**src/rtl/regfile_writeback_queue.sv**
```systemverilog
// Write-back queue: collects up to two register-write results per cycle
// (memory load first, then ALU) into an in-order FIFO and retires one write
// per cycle onto the register file's single registered write port. Also
// exposes a mask of destinations whose writes have not yet committed.
module regfile_writeback_queue #(
    parameter int DEPTH   = 4,
    parameter bit DROP_ZR = 1'b1
) (
    input  logic                         clock,
    input  logic                         reset,
    input  logic                         alu_valid,
    input  logic [4:0]                   alu_rd,
    input  logic [63:0]                  alu_data,
    output logic                         alu_ready,
    input  logic                         mem_valid,
    input  logic [4:0]                   mem_rd,
    input  logic [63:0]                  mem_data,
    output logic                         mem_ready,
    output logic [4:0]                   Write_register,
    output logic [63:0]                  Write_data,
    output logic                         RegWrite,
    output logic [31:0]                  pending_mask,
    output logic [$clog2(DEPTH+1)-1:0]   count
);

    localparam int PTR_W = $clog2(DEPTH);
    localparam int CNT_W = $clog2(DEPTH+1);

    // Entry storage; not reset, liveness comes from head/count.
    logic [4:0]  rd_mem   [DEPTH];
    logic [63:0] data_mem [DEPTH];

    logic [PTR_W-1:0] head_q, head_d;
    logic [PTR_W-1:0] tail_q, tail_d;
    logic [CNT_W-1:0] count_q, count_d;
    logic             reg_write_q, reg_write_d;
    logic [4:0]       write_register_q, write_register_d;
    logic [63:0]      write_data_q, write_data_d;

    logic [CNT_W-1:0] free_slots;
    logic             mem_push, alu_push;
    logic             mem_store, alu_store;
    logic             pop;
    logic [PTR_W-1:0] alu_slot;

    logic [31:0]      entry_mask [DEPTH];

    // Readiness looks only at start-of-cycle occupancy; a same-cycle pop is
    // deliberately not credited so there is no input-to-ready path.
    assign free_slots = CNT_W'(DEPTH) - count_q;
    assign mem_ready  = !reset && (free_slots >= CNT_W'(1));
    assign alu_ready  = !reset && (free_slots >= CNT_W'(2));

    assign mem_push  = mem_valid && mem_ready;
    assign alu_push  = alu_valid && alu_ready;
    // A push to XZR is a completed transfer that occupies no slot.
    assign mem_store = mem_push && !(DROP_ZR && (mem_rd == 5'd31));
    assign alu_store = alu_push && !(DROP_ZR && (alu_rd == 5'd31));
    assign pop       = (count_q != '0);

    // The load is the older instruction, so it takes the first free slot.
    assign alu_slot  = mem_store ? tail_q + PTR_W'(1) : tail_q;

    // Next-state for pointers, occupancy and the registered write port.
    always_comb begin
        head_d           = head_q;
        tail_d           = tail_q + PTR_W'(mem_store) + PTR_W'(alu_store);
        count_d          = count_q + CNT_W'(mem_store) + CNT_W'(alu_store)
                           - CNT_W'(pop);
        reg_write_d      = 1'b0;
        write_register_d = write_register_q;
        write_data_d     = write_data_q;
        if (pop) begin
            head_d           = head_q + PTR_W'(1);
            reg_write_d      = 1'b1;
            write_register_d = rd_mem[head_q];
            write_data_d     = data_mem[head_q];
        end
    end

    // State registers; reset discards queued entries and idles the port.
    always_ff @(posedge clock) begin
        if (reset) begin
            head_q           <= '0;
            tail_q           <= '0;
            count_q          <= '0;
            reg_write_q      <= 1'b0;
            write_register_q <= '0;
            write_data_q     <= '0;
        end else begin
            head_q           <= head_d;
            tail_q           <= tail_d;
            count_q          <= count_d;
            reg_write_q      <= reg_write_d;
            write_register_q <= write_register_d;
            write_data_q     <= write_data_d;
        end
    end

    // Entry storage writes; both sources may land in the same cycle.
    always_ff @(posedge clock) begin
        if (mem_store) begin
            rd_mem[tail_q]   <= mem_rd;
            data_mem[tail_q] <= mem_data;
        end
        if (alu_store) begin
            rd_mem[alu_slot]   <= alu_rd;
            data_mem[alu_slot] <= alu_data;
        end
    end

    // Per-entry contribution to the pending mask: live when its distance
    // from head is below the occupancy.
    generate
        for (genvar gi = 0; gi < DEPTH; gi++) begin : gen_entry
            logic [PTR_W-1:0] offset;
            logic             live;
            assign offset         = PTR_W'(gi) - head_q;
            assign live           = CNT_W'(offset) < count_q;
            assign entry_mask[gi] = live ? (32'd1 << rd_mem[gi]) : 32'd0;
        end
    endgenerate

    // Pending mask: queued destinations plus the one on the write port.
    always_comb begin
        pending_mask = reg_write_q ? (32'd1 << write_register_q) : 32'd0;
        for (int i = 0; i < DEPTH; i++) begin
            pending_mask = pending_mask | entry_mask[i];
        end
    end

    assign RegWrite       = reg_write_q;
    assign Write_register = write_register_q;
    assign Write_data     = write_data_q;
    assign count          = count_q;

endmodule

```
**config.mk**
```make
export PLATFORM = ihp-sg13g2
export DESIGN_NAME = regfile_writeback_queue
export DESIGN_NICKNAME = d
export VERILOG_FILES = /design/src/rtl/regfile_writeback_queue.sv
export SDC_FILE = /design/constraint.sdc
export NUM_CORES = 1
export LEC_CHECK = 0
export BUFFER_PORTS_ARGS = -buffer_cell sg13g2_buf_2
export CORE_MARGIN = 20
export CORE_UTILIZATION = 25
export CTS_CLUSTER_SIZE = 7
export DETAILED_ROUTE_END_ITERATION = 16
export PLACE_DENSITY_LB_ADDON = 0.08
export SYNTH_ARGS = -nofsm -noshare
export SYNTH_HDL_FRONTEND = slang
export SYNTH_SLANG_ARGS = --single-unit
```
**constraint.sdc**
```tcl
create_clock -name clock -period 2.5 [get_ports clock]
set_clock_uncertainty 0.2 [all_clocks]
set_input_delay 0.25 -clock clock [delete_from_list [all_inputs] [get_ports clock]]
set_output_delay 0.25 -clock clock [all_outputs]
set_load 0.01 [all_outputs]
```
# ---- Yosys cells after proc, flatten, opt, wreduce, memory -nomap -nowiden
# Memory sizes are Yosys's and may differ from the RTL's. A register that Yosys moved wholly into a read port is not among the register bits.
# Cells that the tools add are included.
# W data, S select, Z words.
dict set report totals {
  ff_bits 8
  ram_bits 276
  in_bits 142
  out_inout_bits 107
  elab_cells 56
  mem_count 2
}
dict set report op_classes {
  addsub 12
  order_cmp 6
  eq_ne 2
  shift 5
  mux 11
  n_bitwise 4
  n_reduce_logical 10
}
# memory words word_bits rd rd_clocked_by_memory_dff write_ports line
set memory_table {}
lappend memory_table {data_mem 4 64 1 1 2 31} ;# logic [63:0] data_mem [DEPTH];
lappend memory_table {rd_mem 4 5 5 1 2 30} ;# logic [4:0] rd_mem [DEPTH];
# operator count
set ops {}
lappend ops {{$mux W32} 5}
lappend ops {{$shl A1 B5 Y32 const A} 5}
lappend ops {{$or A32 B32 Y32} 4}
lappend ops {{$lt A2 B3 Y1} 4}
lappend ops {{$eq A5 B5 Y1 const B} 2}
lappend ops {{$add A3 B1 Y3} 2}
lappend ops {{$logic_and A1 B1 Y1} 6}
lappend ops {{$mux W1} 5}
lappend ops {{$add A2 B1 Y2} 2}
lappend ops {{$add A2 B1 Y2 const B} 2}
lappend ops {{$sub A1 B2 Y2 const A} 2}
lappend ops {{$sub A2 B2 Y2 const A} 2}
lappend ops {{$ge A3 B1 Y1 const B} 1}
lappend ops {{$ge A3 B2 Y1 const B} 1}
lappend ops {{$logic_not A1 Y1} 3}
lappend ops {{$reduce_bool A3 Y1} 1}
lappend ops {{$sub A3 B1 Y3} 1}
lappend ops {{$sub A3 B3 Y3 const A} 1}
lappend ops {{$mux W2} 1}

# ---- Depth between registers and ports, before layout
# Gate-level depths: netlist (run 1).
dict set report depth {
  word_depth 8
  depth_mapped 14
  depth_no_buf 6
}

# ---- Least setup slack after synthesis (run 1)
# OpenSTA, ideal clock, no wires.
dict set report synth_path {
  path_type {reg-to-reg}
  start {register count_q[0] (netlist: count[0])}
  end {memory data_mem[0][32]}
  setup_ns 0.126
  arrival_time_ns 1.444
  required_time_ns 2.174
  slack_ns 0.730
  stages_incl_launch_ff 15
  n_path_buf 8
  synth_period_minus_slack_ns 1.770
  cell_sequence {dfrbpq_1 > buf_16 > nor2_2 > buf_8 > a221oi_1 > buf_2 > buf_16 > or3_1 > a21oi_1 > buf_4 > or2_1 > buf_8 > buf_8 > buf_16 > o21ai_1}
}
# item line
set synth_lines {}
lappend synth_lines {{from (decl)} 35} ;# logic [CNT_W-1:0] count_q, count_d;
lappend synth_lines {{from (signal assigned)} 93} ;# count_q <= count_d;
lappend synth_lines {{to (decl)} 31}

==> out/metrics.cfg, run 1 <==
[status]
status = complete, no violations

[timing]
fanout_violations = 0
hold-worst-slack_ns = 0.08140
worstMarginPinSlew_ns = 0.4906
setup_violations = 0
post_layout_minimum_cycle_time_ns = 2.383
achievable-frequency_ghz = 0.4196
max_slew_margin = 0.8043
final.period_utilization = 0.9533
rsz0062_at_grt = no
final_hold_viol_count = 0
setup_tns_ns = 0
timing_max_transition_violations_final = 0

[setup_path]
cp-end-kind = flip-flop
critical_path.startpoint_type = input pin
critPathRequiredTime_ns = 2.45
r2r-end = data_mem[2][0]
worstReg2RegStart = count[0]
r2r_cells = 10
worst-r2r-setup-slack_ns = 0.23
timing.critical_path.fanout_max = 8
path_class = input pin to flip-flop
critPathArrivalTime_ns = 2.34
crit_start = mem_rd[0]

[synthesis]
post_synth_instance_area_um2 = 35370
synth_cells = 2124
post_synth.cell_area_avg_um2 = 16.65
synth-seq-cells = 353
yosysSeqAreaShare = 0.4890
ys_dominant_reg_cell = dfrbpq_1
synthesis.yosys.warnings = 1
ys_types = 35

[floorplan]
row_count = 98
taps = 0
floorplan.initialDensity = 0.2541
fp.dieH_um = 416.2
design.core.area_um2 = 139200
die_area_um2 = 173200
fp.dieW_um = 416.2
boundaryPins = 249

[place]
placedCellCount = 2758
finalWeightedCongestion = 0.5029
postPlaceCellArea_um2 = 39360
dpl.hpwl_mm = 82.94
port_buffers = 248

[clocking]
clockRootBuffer = buf_16
tritoncts_num_sinks = 353
clkSlewWorstSetupHoldPaths_ns = 0.02
cts_max_path_buffers = 3
cts-htree-levels = 3
numCtsBuffers = 60
insertion_delay_ns = 0.30
tritoncts = done

[global_routing]
global_route.usage.total = 0.07948
grt_max_degree = 9
grt_first_pass_wirelength_mm = 154.4
grt-ovfl-total = 0
grt_pass1_vias = 18810
antenna_found_initial = 0

[worst_hold_path]
hold_end = data_mem[1][52]
hold-path-cell-count = 2
hold_class = flip-flop to flip-flop
hold_path.startpoint = data_mem[1][52]

[routing]
drt_first_iter_violations = 866
route.antenna.remaining_nets = 0
final_routed_wire_length_divided_by_cell_count_um = 36.17
vias = 17750
viasPerCell = 5.957
totalWireLength_mm = 107.8
dr.pass1.iters = 4
drc = 0

[run]
timing.max_cap.violations = 0

[finish]
final_cells = 2980
ff_latch_area_um2 = 17290
layout.filler_cells = 9312
multi_input_logic_area_um2 = 14390
layout-drive-gt1-share = 0.1332
final_cell_area_um2 = 44950
antenna_cells = 0
num-nets-final = 3118
layout_stage_area_growth_over_the_synthesis_result_pct = 27.08

[power_and_ir_drop]
vdd_drop_max_uv = 7467
pwr_density_cell_nw_per_um2 = 461.8
power_mw = 20.76
cellLeakagePower_nw = 6117

==> final cells by class <==
class                      count  area share
clock buffer                  65     0.06559
clock inverter                 1   0.0002422
inverter                     151     0.01841
multi-input combinational   1395      0.3200
sequential                   353      0.3847
tie                          353     0.05699
timing repair buffer         662      0.1540
==> critical path, cell delays in order <==
cell,delay (ns)
dlygate4sd3_1,0.36
buf_2,0.11
and4_1,0.11
a221oi_1,0.16
buf_2,0.18
buf_1,0.13
nand2_1,0.11
a21oi_2,0.18
buf_2,0.21
a22oi_1,0.09
dlygate4sd3_1,0.40
o21ai_1,0.05
==> stage by stage <==
| step | util | setup WS, ns |
|---|---|---|
| after global routing | 0.3229 | 0.003714 |
| after global placement | 0.2826 | 0.1483 |
| final | 0.3229 | 0.1168 |
| after floorplan | - | 0.7296 |
| after detailed placement | 0.2827 | 0.08744 |
| after CTS | 0.3220 | -0.07367 |
==> cell usage after synthesis (2+ instances only) <==
cell type | number | area [um^2]
nand2_1 | 314 | 2279
dfrbpq_1 | 353 | 17290
a21o_1 | 2 | 25.40
buf_2 | 48 | 435.5
a21oi_1 | 85 | 771.1
a22oi_1 | 186 | 2018
a221oi_1 | 6 | 87.09
buf_16 | 18 | 816.5
and4_1 | 2 | 29.03
buf_1 | 112 | 812.9
nand4_1 | 19 | 206.8
or3_1 | 2 | 25.40
nor3_1 | 34 | 308.4
nand2b_1 | 12 | 108.9
or2_1 | 4 | 36.29
mux2_1 | 2 | 36.29
nor2_1 | 159 | 1154
buf_4 | 23 | 333.8
nor2b_1 | 14 | 127.0
inv_1 | 150 | 816.5
mux4_1 | 69 | 2629
and3_1 | 3 | 38.10
nand3_1 | 49 | 444.5
and2_1 | 9 | 81.65
xnor2_1 | 4 | 58.06
buf_8 | 23 | 542.5
o21ai_1 | 414 | 3756
==> layout by cell type (no fill, tap or decap), drive strengths merged, types with 12 or more instances in the layout <==
master / count
buf: 574
o21ai: 414
dfrbpq: 353
tiehi: 353
nand2: 315
a22oi: 186
nor2: 160
dlygate4sd3: 153
inv: 152
a21oi: 86
mux4: 69
nand3: 49
nor3: 35
nand4: 19
nor2b: 14
nand2b: 12
==> logic make-up after synthesis <==
group           share of synthesized area
compound gates                     0.1886
other cells                     0.0002052
flops                              0.4890
buf+inv                            0.1066
xor+xnor                         0.002052
mux                               0.07536
simple gates                       0.1382
==> state kept, by name (all words and copies together) (netlist names) <==
| register | cells |
|---|---|
| RegWrite | 1 |
| Write_data | 64 |
| Write_register | 5 |
| count | 3 |
| data_mem | 256 |
| head_q | 2 |
| rd_mem | 20 |
| tail_q | 2 |
==> power by group <==
part / internal [mW] / switching [mW]
combinational: 1.65 / 2.08
clock: 3.78 / 1.95
sequential: 10.5 / 0.812
total: 15.9 / 4.84
==> worst max-delay path by stage <==
stage | slack, ns | cells after the start | end
after floorplan | 0.73 | 14 | data_mem[0][32]
after global placement | 0.15 | 11 | data_mem[2][37]
after detailed placement | 0.09 | 11 | data_mem[2][37]
after CTS | -0.07 | 8 | pending_mask[6]
after global routing | 0.004 | 9 | pending_mask[26]
final | 0.12 | 12 | data_mem[2][0]
==> layer usage <==
layer | routed length (um) | global-route usage | vias up
Metal4 | 2230 | 0.0006283 | 17
Metal5 | 153 | 0.0001572 | -
Metal2 | 53950 | 0.1843 | 8272
Metal1 | - | - | 9094
Metal3 | 51450 | 0.1370 | 368
==> repair_timing <==
| action | CTS | global route |
|---|---|---|
| hold endpoints to repair | 271 | 0 |
| setup buffers | 0 | 3 |
| endpoints found under the setup margin | 28 | 81 |
| hold buffers | 153 | 0 |
| gates resized for setup | 2 | 18 |
| pin swaps | 0 | 1 |
Power figures use the tool's default switching activity.
==> inputs of run 2 (changes only) <==
CORE_UTILIZATION = 24   (was 25)
CTS_CLUSTER_DIAMETER = 50   (was unset)
==> out/metrics.cfg, run 2 (synthesized netlist as in run 1, its figures left out) <==
[timing]
setup_violations = 0
post_layout_minimum_cycle_time_ns = 2.407
hold-worst-slack_ns = 0.08010
final_hold_viol_count = 0
max_slew_margin = 0.8091
worstMarginPinSlew_ns = 0.4785
rsz0062_at_grt = no
timing_max_transition_violations_final = 0
final.period_utilization = 0.9630
achievable-frequency_ghz = 0.4154
fanout_violations = 1

[floorplan]
fp.dieW_um = 423.9
taps = 0
floorplan.initialDensity = 0.2440
die_area_um2 = 179700
row_count = 100
fp.dieH_um = 423.9
boundaryPins = 249
design.core.area_um2 = 145000

[finish]
layout_stage_area_growth_over_the_synthesis_result_pct = 35.81
top_register = data_mem
antenna_cells = 0
mostFrequentLayoutCells = o21ai_1 (414), dfrbpq_1 (353), tiehi (353)
num-nets-final = 3167
layout-drive-gt1-share = 0.1606
commonest_non_fill_non_tap_cell_in_the_layout = o21ai_1
largest_register_ff_count = 256
final_cell_area_um2 = 48040
post-route-util = 0.3314
layout.filler_cells = 9638
final_cells = 3094

[clocking]
tritoncts = done
clkSlewWorstSetupHoldPaths_ns = 0.02
insertion_delay_ns = 0.34
cts-htree-levels = 4
cts_max_path_buffers = 3
numCtsBuffers = 104
tritoncts_num_sinks = 353
clockRootBuffer = buf_16

[status]
status = complete, but fails checks
violations = fanout limit

[power_and_ir_drop]
power.net_switching_mw = 5.591
pwr_density_cell_nw_per_um2 = 521.0
netSwitchingFraction = 0.2234
cellLeakagePower_nw = 6348
internal-power_mw = 19.43
power_mw = 25.03
share_comb_of_total_power = 0.150
share_clk_of_total_power = 0.399
vdd_drop_max_uv = 13250
seq_power_share = 0.452

[global_routing]
grt_max_degree = 17
global_route.usage.total = 0.07913
antenna_found_initial = 0
grt_first_pass_wirelength_mm = 158.4
grt_pass1_vias = 19220
grt-ovfl-total = 0

[setup_path]
critical_path.startpoint_type = input pin
path_class = input pin to flip-flop
timing.critical_path.fanout_max = 7
cp-end-kind = flip-flop
critPathArrivalTime_ns = 2.41
critPathRequiredTime_ns = 2.50

[place]
port_buffers = 248
dpl.hpwl_mm = 84.72
placedCellCount = 2756
postPlaceCellArea_um2 = 39370
finalWeightedCongestion = 0.5026

[routing]
route.antenna.remaining_nets = 0
vias = 18110
drt_first_iter_violations = 843
final_routed_wire_length_divided_by_cell_count_um = 35.82
drc = 0
dr.pass1.iters = 5
viasPerCell = 5.853
totalWireLength_mm = 110.8

[worst_hold_path]
hold_class = flip-flop to flip-flop

[run]
timing.max_cap.violations = 0

[run 2: changes by cell type in the layout (fill, tap and decap cells not counted), moves of 2 or more]
| cell | previous run | this run |
|---|---|---|
| buf_8 | 8 | 30 |
| buf_16 | 65 | 115 |
| a21oi_1 | 79 | 83 |
| inv_1 | 150 | 163 |
| dlygate4sd3_1 | 153 | 155 |
| buf_2 | 295 | 302 |
| a21oi_2 | 7 | 3 |
| buf_1 | 197 | 189 |
| inv_4 | 2 | 7 |
| inv_2 | 0 | 22 |
[run 2: cell type report]
cell class              count  area, um^2  share of cell area
repair buffers            667        7047              0.1467
clock buffers             134        5665              0.1179
clock inverters            41       295.7            0.006156
flip-flops and latches    353       17290              0.3600
multi-input cells        1395       14350              0.2987
tie cells                 353        2562             0.05333
inverters                 151       827.4             0.01722
[run 2: path summary, 6_finish.rpt]
check / slack (ns) / cells past startpoint / end / start
max: 0.09 / 11 / data_mem[0][42] / alu_rd[0]
min reg2reg: 0.08 / 2 / data_mem[1][19] / data_mem[1][19]
max reg2reg: 0.23 / 11 / data_mem[0][4] / count[0]
min: 0.08 / 2 / data_mem[1][19] / data_mem[1][19]
[run 2: metrics by stage]
step	setup slack, ns	setup TNS [ns]
floorplan	0.7296	0
global placement	-0.05871	-0.5897
detailed placement	-0.06785	-0.8130
CTS	0.01358	0
global route	0.008501	0
finish	0.09260	0
[run 2: timing repair]
item / CTS / global route
setup buffers: 4 / 4
endpoints found under the setup margin: 75 / 82
pin swaps: 1 / 4
gates cloned: 0 / 0
resized for setup: 5 / 4
hold endpoints to repair: 275 / 0
hold buffers: 155 / 0
[run 2: routing by layer]
metal   routed length [um]  global-route usage  up-vias
Metal5                 107          0.00005680        -
Metal4                1699           0.0002092       15
Metal3               53190              0.1379      301
Metal2               55830              0.1821     8518
Metal1                   -                   -     9274
[run 2: power by group through the flow]
stage               logic, mW  registers [mW]  clock network, mW
global placement         3.57            11.3                  0
floorplan                2.59            11.0                  0
detailed placement       3.58            11.4                  0
global route             4.20            11.5               10.4
CTS                      3.77            11.3               10.1
finish                   3.74            11.3               9.98
[run 2: worst max-delay path: stages]
cell and delay [ns]:
dlygate4sd3_1 0.37, buf_2 0.12, and4_1 0.11, a21oi_1 0.28, nand2_2 0.19, a21oi_1 0.15
buf_4 0.17, buf_1 0.22, a22oi_1 0.12, dlygate4sd3_1 0.40, o21ai_1 0.04
==> inputs of run 3 (changes only) <==
==> constraint.sdc (replaced) <==
create_clock -name clock -period 2.98 [get_ports clock]
set_clock_uncertainty 0.2 [all_clocks]
set_input_delay 0.149 -clock clock [delete_from_list [all_inputs] [get_ports clock]]
set_output_delay 0.149 -clock clock [all_outputs]
set_load 0.01 [all_outputs]
==> out/metrics.cfg, run 3 (synthesized netlist as in run 1, its figures left out) <==
[power_and_ir_drop]
seq_power_share = 0.451
netSwitchingFraction = 0.2239
internal-power_mw = 16.30
cellLeakagePower_nw = 6343
power.net_switching_mw = 4.705
share_clk_of_total_power = 0.397
pwr_density_cell_nw_per_um2 = 434.9
vdd_drop_max_uv = 6420
share_comb_of_total_power = 0.152

[place]
dpl.hpwl_mm = 84.70
port_buffers = 248
dp_worst_slack_ns = 0.3000
finalWeightedCongestion = 0.5016

[global_routing]
grt_pass1_vias = 19460
grt_max_degree = 17
grt-ovfl-total = 0
antenna_found_initial = 0
global_route.usage.total = 0.07947
grt_first_pass_wirelength_mm = 159.3

[routing]
wirelength_metal2_mm = 56.81
routed-wl-metal4_mm = 1.865
vias = 18170
drc = 0
viasPerCell = 5.817
totalWireLength_mm = 111.5
drt_first_iter_violations = 891
route.antenna.remaining_nets = 0
dr.pass1.iters = 4
dr_wl_metal3_mm = 52.69
final_routed_wire_length_divided_by_cell_count_um = 35.69

[setup_path]
critPathRequiredTime_ns = 2.98
r2r-end = data_mem[2][22]
critical_path.max_stage_delay_ns = 0.40
worst-r2r-setup-slack_ns = 0.30
worstReg2RegStart = count[2]
cp-end-kind = flip-flop
critPathArrivalTime_ns = 2.70
critical_path.slowest_cell = dlygate4sd3_1
crit_start = alu_rd[0]
r2r_cells = 10
critical_path.startpoint_type = input pin
cells_along_the_critical_path = dlygate4sd3_1, buf_2, and4_1, a21oi_1, nand2_2, a21oi_2, buf_1, buf_1, a22oi_1, dlygate4sd3_1, o21ai_1
path_class = input pin to flip-flop
crit_path_capture = data_mem[2][22]
timing.critical_path.fanout_max = 8

[timing]
setup_tns_ns = 0
final.period_utilization = 0.9073
worstMarginPinSlew_ns = 0.7816
setup_ws_ns = 0.2764
timing_max_transition_violations_final = 0
post_layout_minimum_cycle_time_ns = 2.704
max_slew_margin = 0.6883
fanout_violations = 1
setup_violations = 0
achievable-frequency_ghz = 0.3699
hold-worst-slack_ns = 0.06099
rsz0062_at_grt = no
final_hold_viol_count = 0

[worst_hold_path]
hold-path-cell-count = 3
hold_path.startpoint = reset
hold_class = input pin to flip-flop

[finish]
top_register = data_mem
post-route-util = 0.3333
num-nets-final = 3194
antenna_cells = 0
largest_register_ff_count = 256
mostFrequentLayoutCells = o21ai_1 (414), dfrbpq_1 (353), tiehi (353)
layout-drive-gt1-share = 0.1415
layout_stage_area_growth_over_the_synthesis_result_pct = 36.59
commonest_non_fill_non_tap_cell_in_the_layout = o21ai_1

[floorplan]
taps = 0
die_area_um2 = 179700
fp.dieH_um = 423.9
boundaryPins = 249
design.core.area_um2 = 145000
row_count = 100
floorplan.initialDensity = 0.2440
fp.dieW_um = 423.9

[clocking]
clkSlewWorstSetupHoldPaths_ns = 0.02
cts_max_path_buffers = 3
numCtsBuffers = 108
tritoncts_num_sinks = 353
tritoncts = done
insertion_delay_ns = 0.35
clockRootBuffer = buf_16
cts-htree-levels = 4

[status]
status = complete, but fails checks
violations = fanout limit

[run]
timing.max_cap.violations = 0

[run 3: stage by stage]
stage          cells  total power [mW]  instance area, um^2
2_1_floorplan   2476             11.41                37930
5_1_grt         3124             21.88                48320
4_1_cts         3122             21.13                48290
3_3_place_gp    2743             12.49                39130
3_5_place_dp    2743             12.51                39130
6_report        3124             21.01                48320
[run 3: metal layers]
| metal | part of all wire | global-route usage |
|---|---|---|
| Metal2 | 0.51 | 0.1838 |
| Metal3 | 0.47 | 0.1372 |
| Metal4 | 0.017 | 0.0009531 |
| Metal5 | 0.0013 | 0 |
[run 3: area by class of cell]
| class | instances | area, um^2 |
|---|---|---|
| multi-input cells | 1395 | 14320 |
| clock inverters | 52 | 348.4 |
| inverters | 151 | 827.4 |
| flip-flops and latches | 353 | 17290 |
| clock buffers | 130 | 5592 |
| tie cells | 353 | 2562 |
| fillers | 9596 | 96650 |
| repair buffers | 690 | 7376 |
[run 3: worst min-delay path by stage]
stage | end | slack (ns)
2_1_floorplan | data_mem[3][63] | 0.06
3_3_place_gp | data_mem[1][4] | 0.07
3_5_place_dp | data_mem[3][39] | 0.08
4_1_cts | Write_data[3] | 0.002
5_1_grt | Write_register[4] | 0.04
6_report | Write_data[3] | 0.06
[run 3: power groups by stage]
stage                     combinational [mW]  sequential, mW  clock (mW)
final                                   3.19            9.48        8.34
after floorplan                         2.17            9.24           0
after global routing                    3.58            9.63        8.66
after global placement                  2.98            9.52           0
after detailed placement                2.97            9.54           0
after CTS                               3.23            9.50        8.41
[run 3: worst max-delay path, delay by kind of cell]
kind                   cells  cell delay (ns)
AOI/OAI and AO/OA          4             0.74
buffers and inverters      5             1.47
and+or+nand+nor            2             0.34
[run 3: repair_timing]
| action | CTS | global route |
|---|---|---|
| setup endpoints to repair | 0 | 41 |
| hold buffers | 197 | 0 |
| resized for setup | 0 | 2 |
| endpoints found under the hold margin | 276 | 0 |
| setup buffers | 0 | 2 |
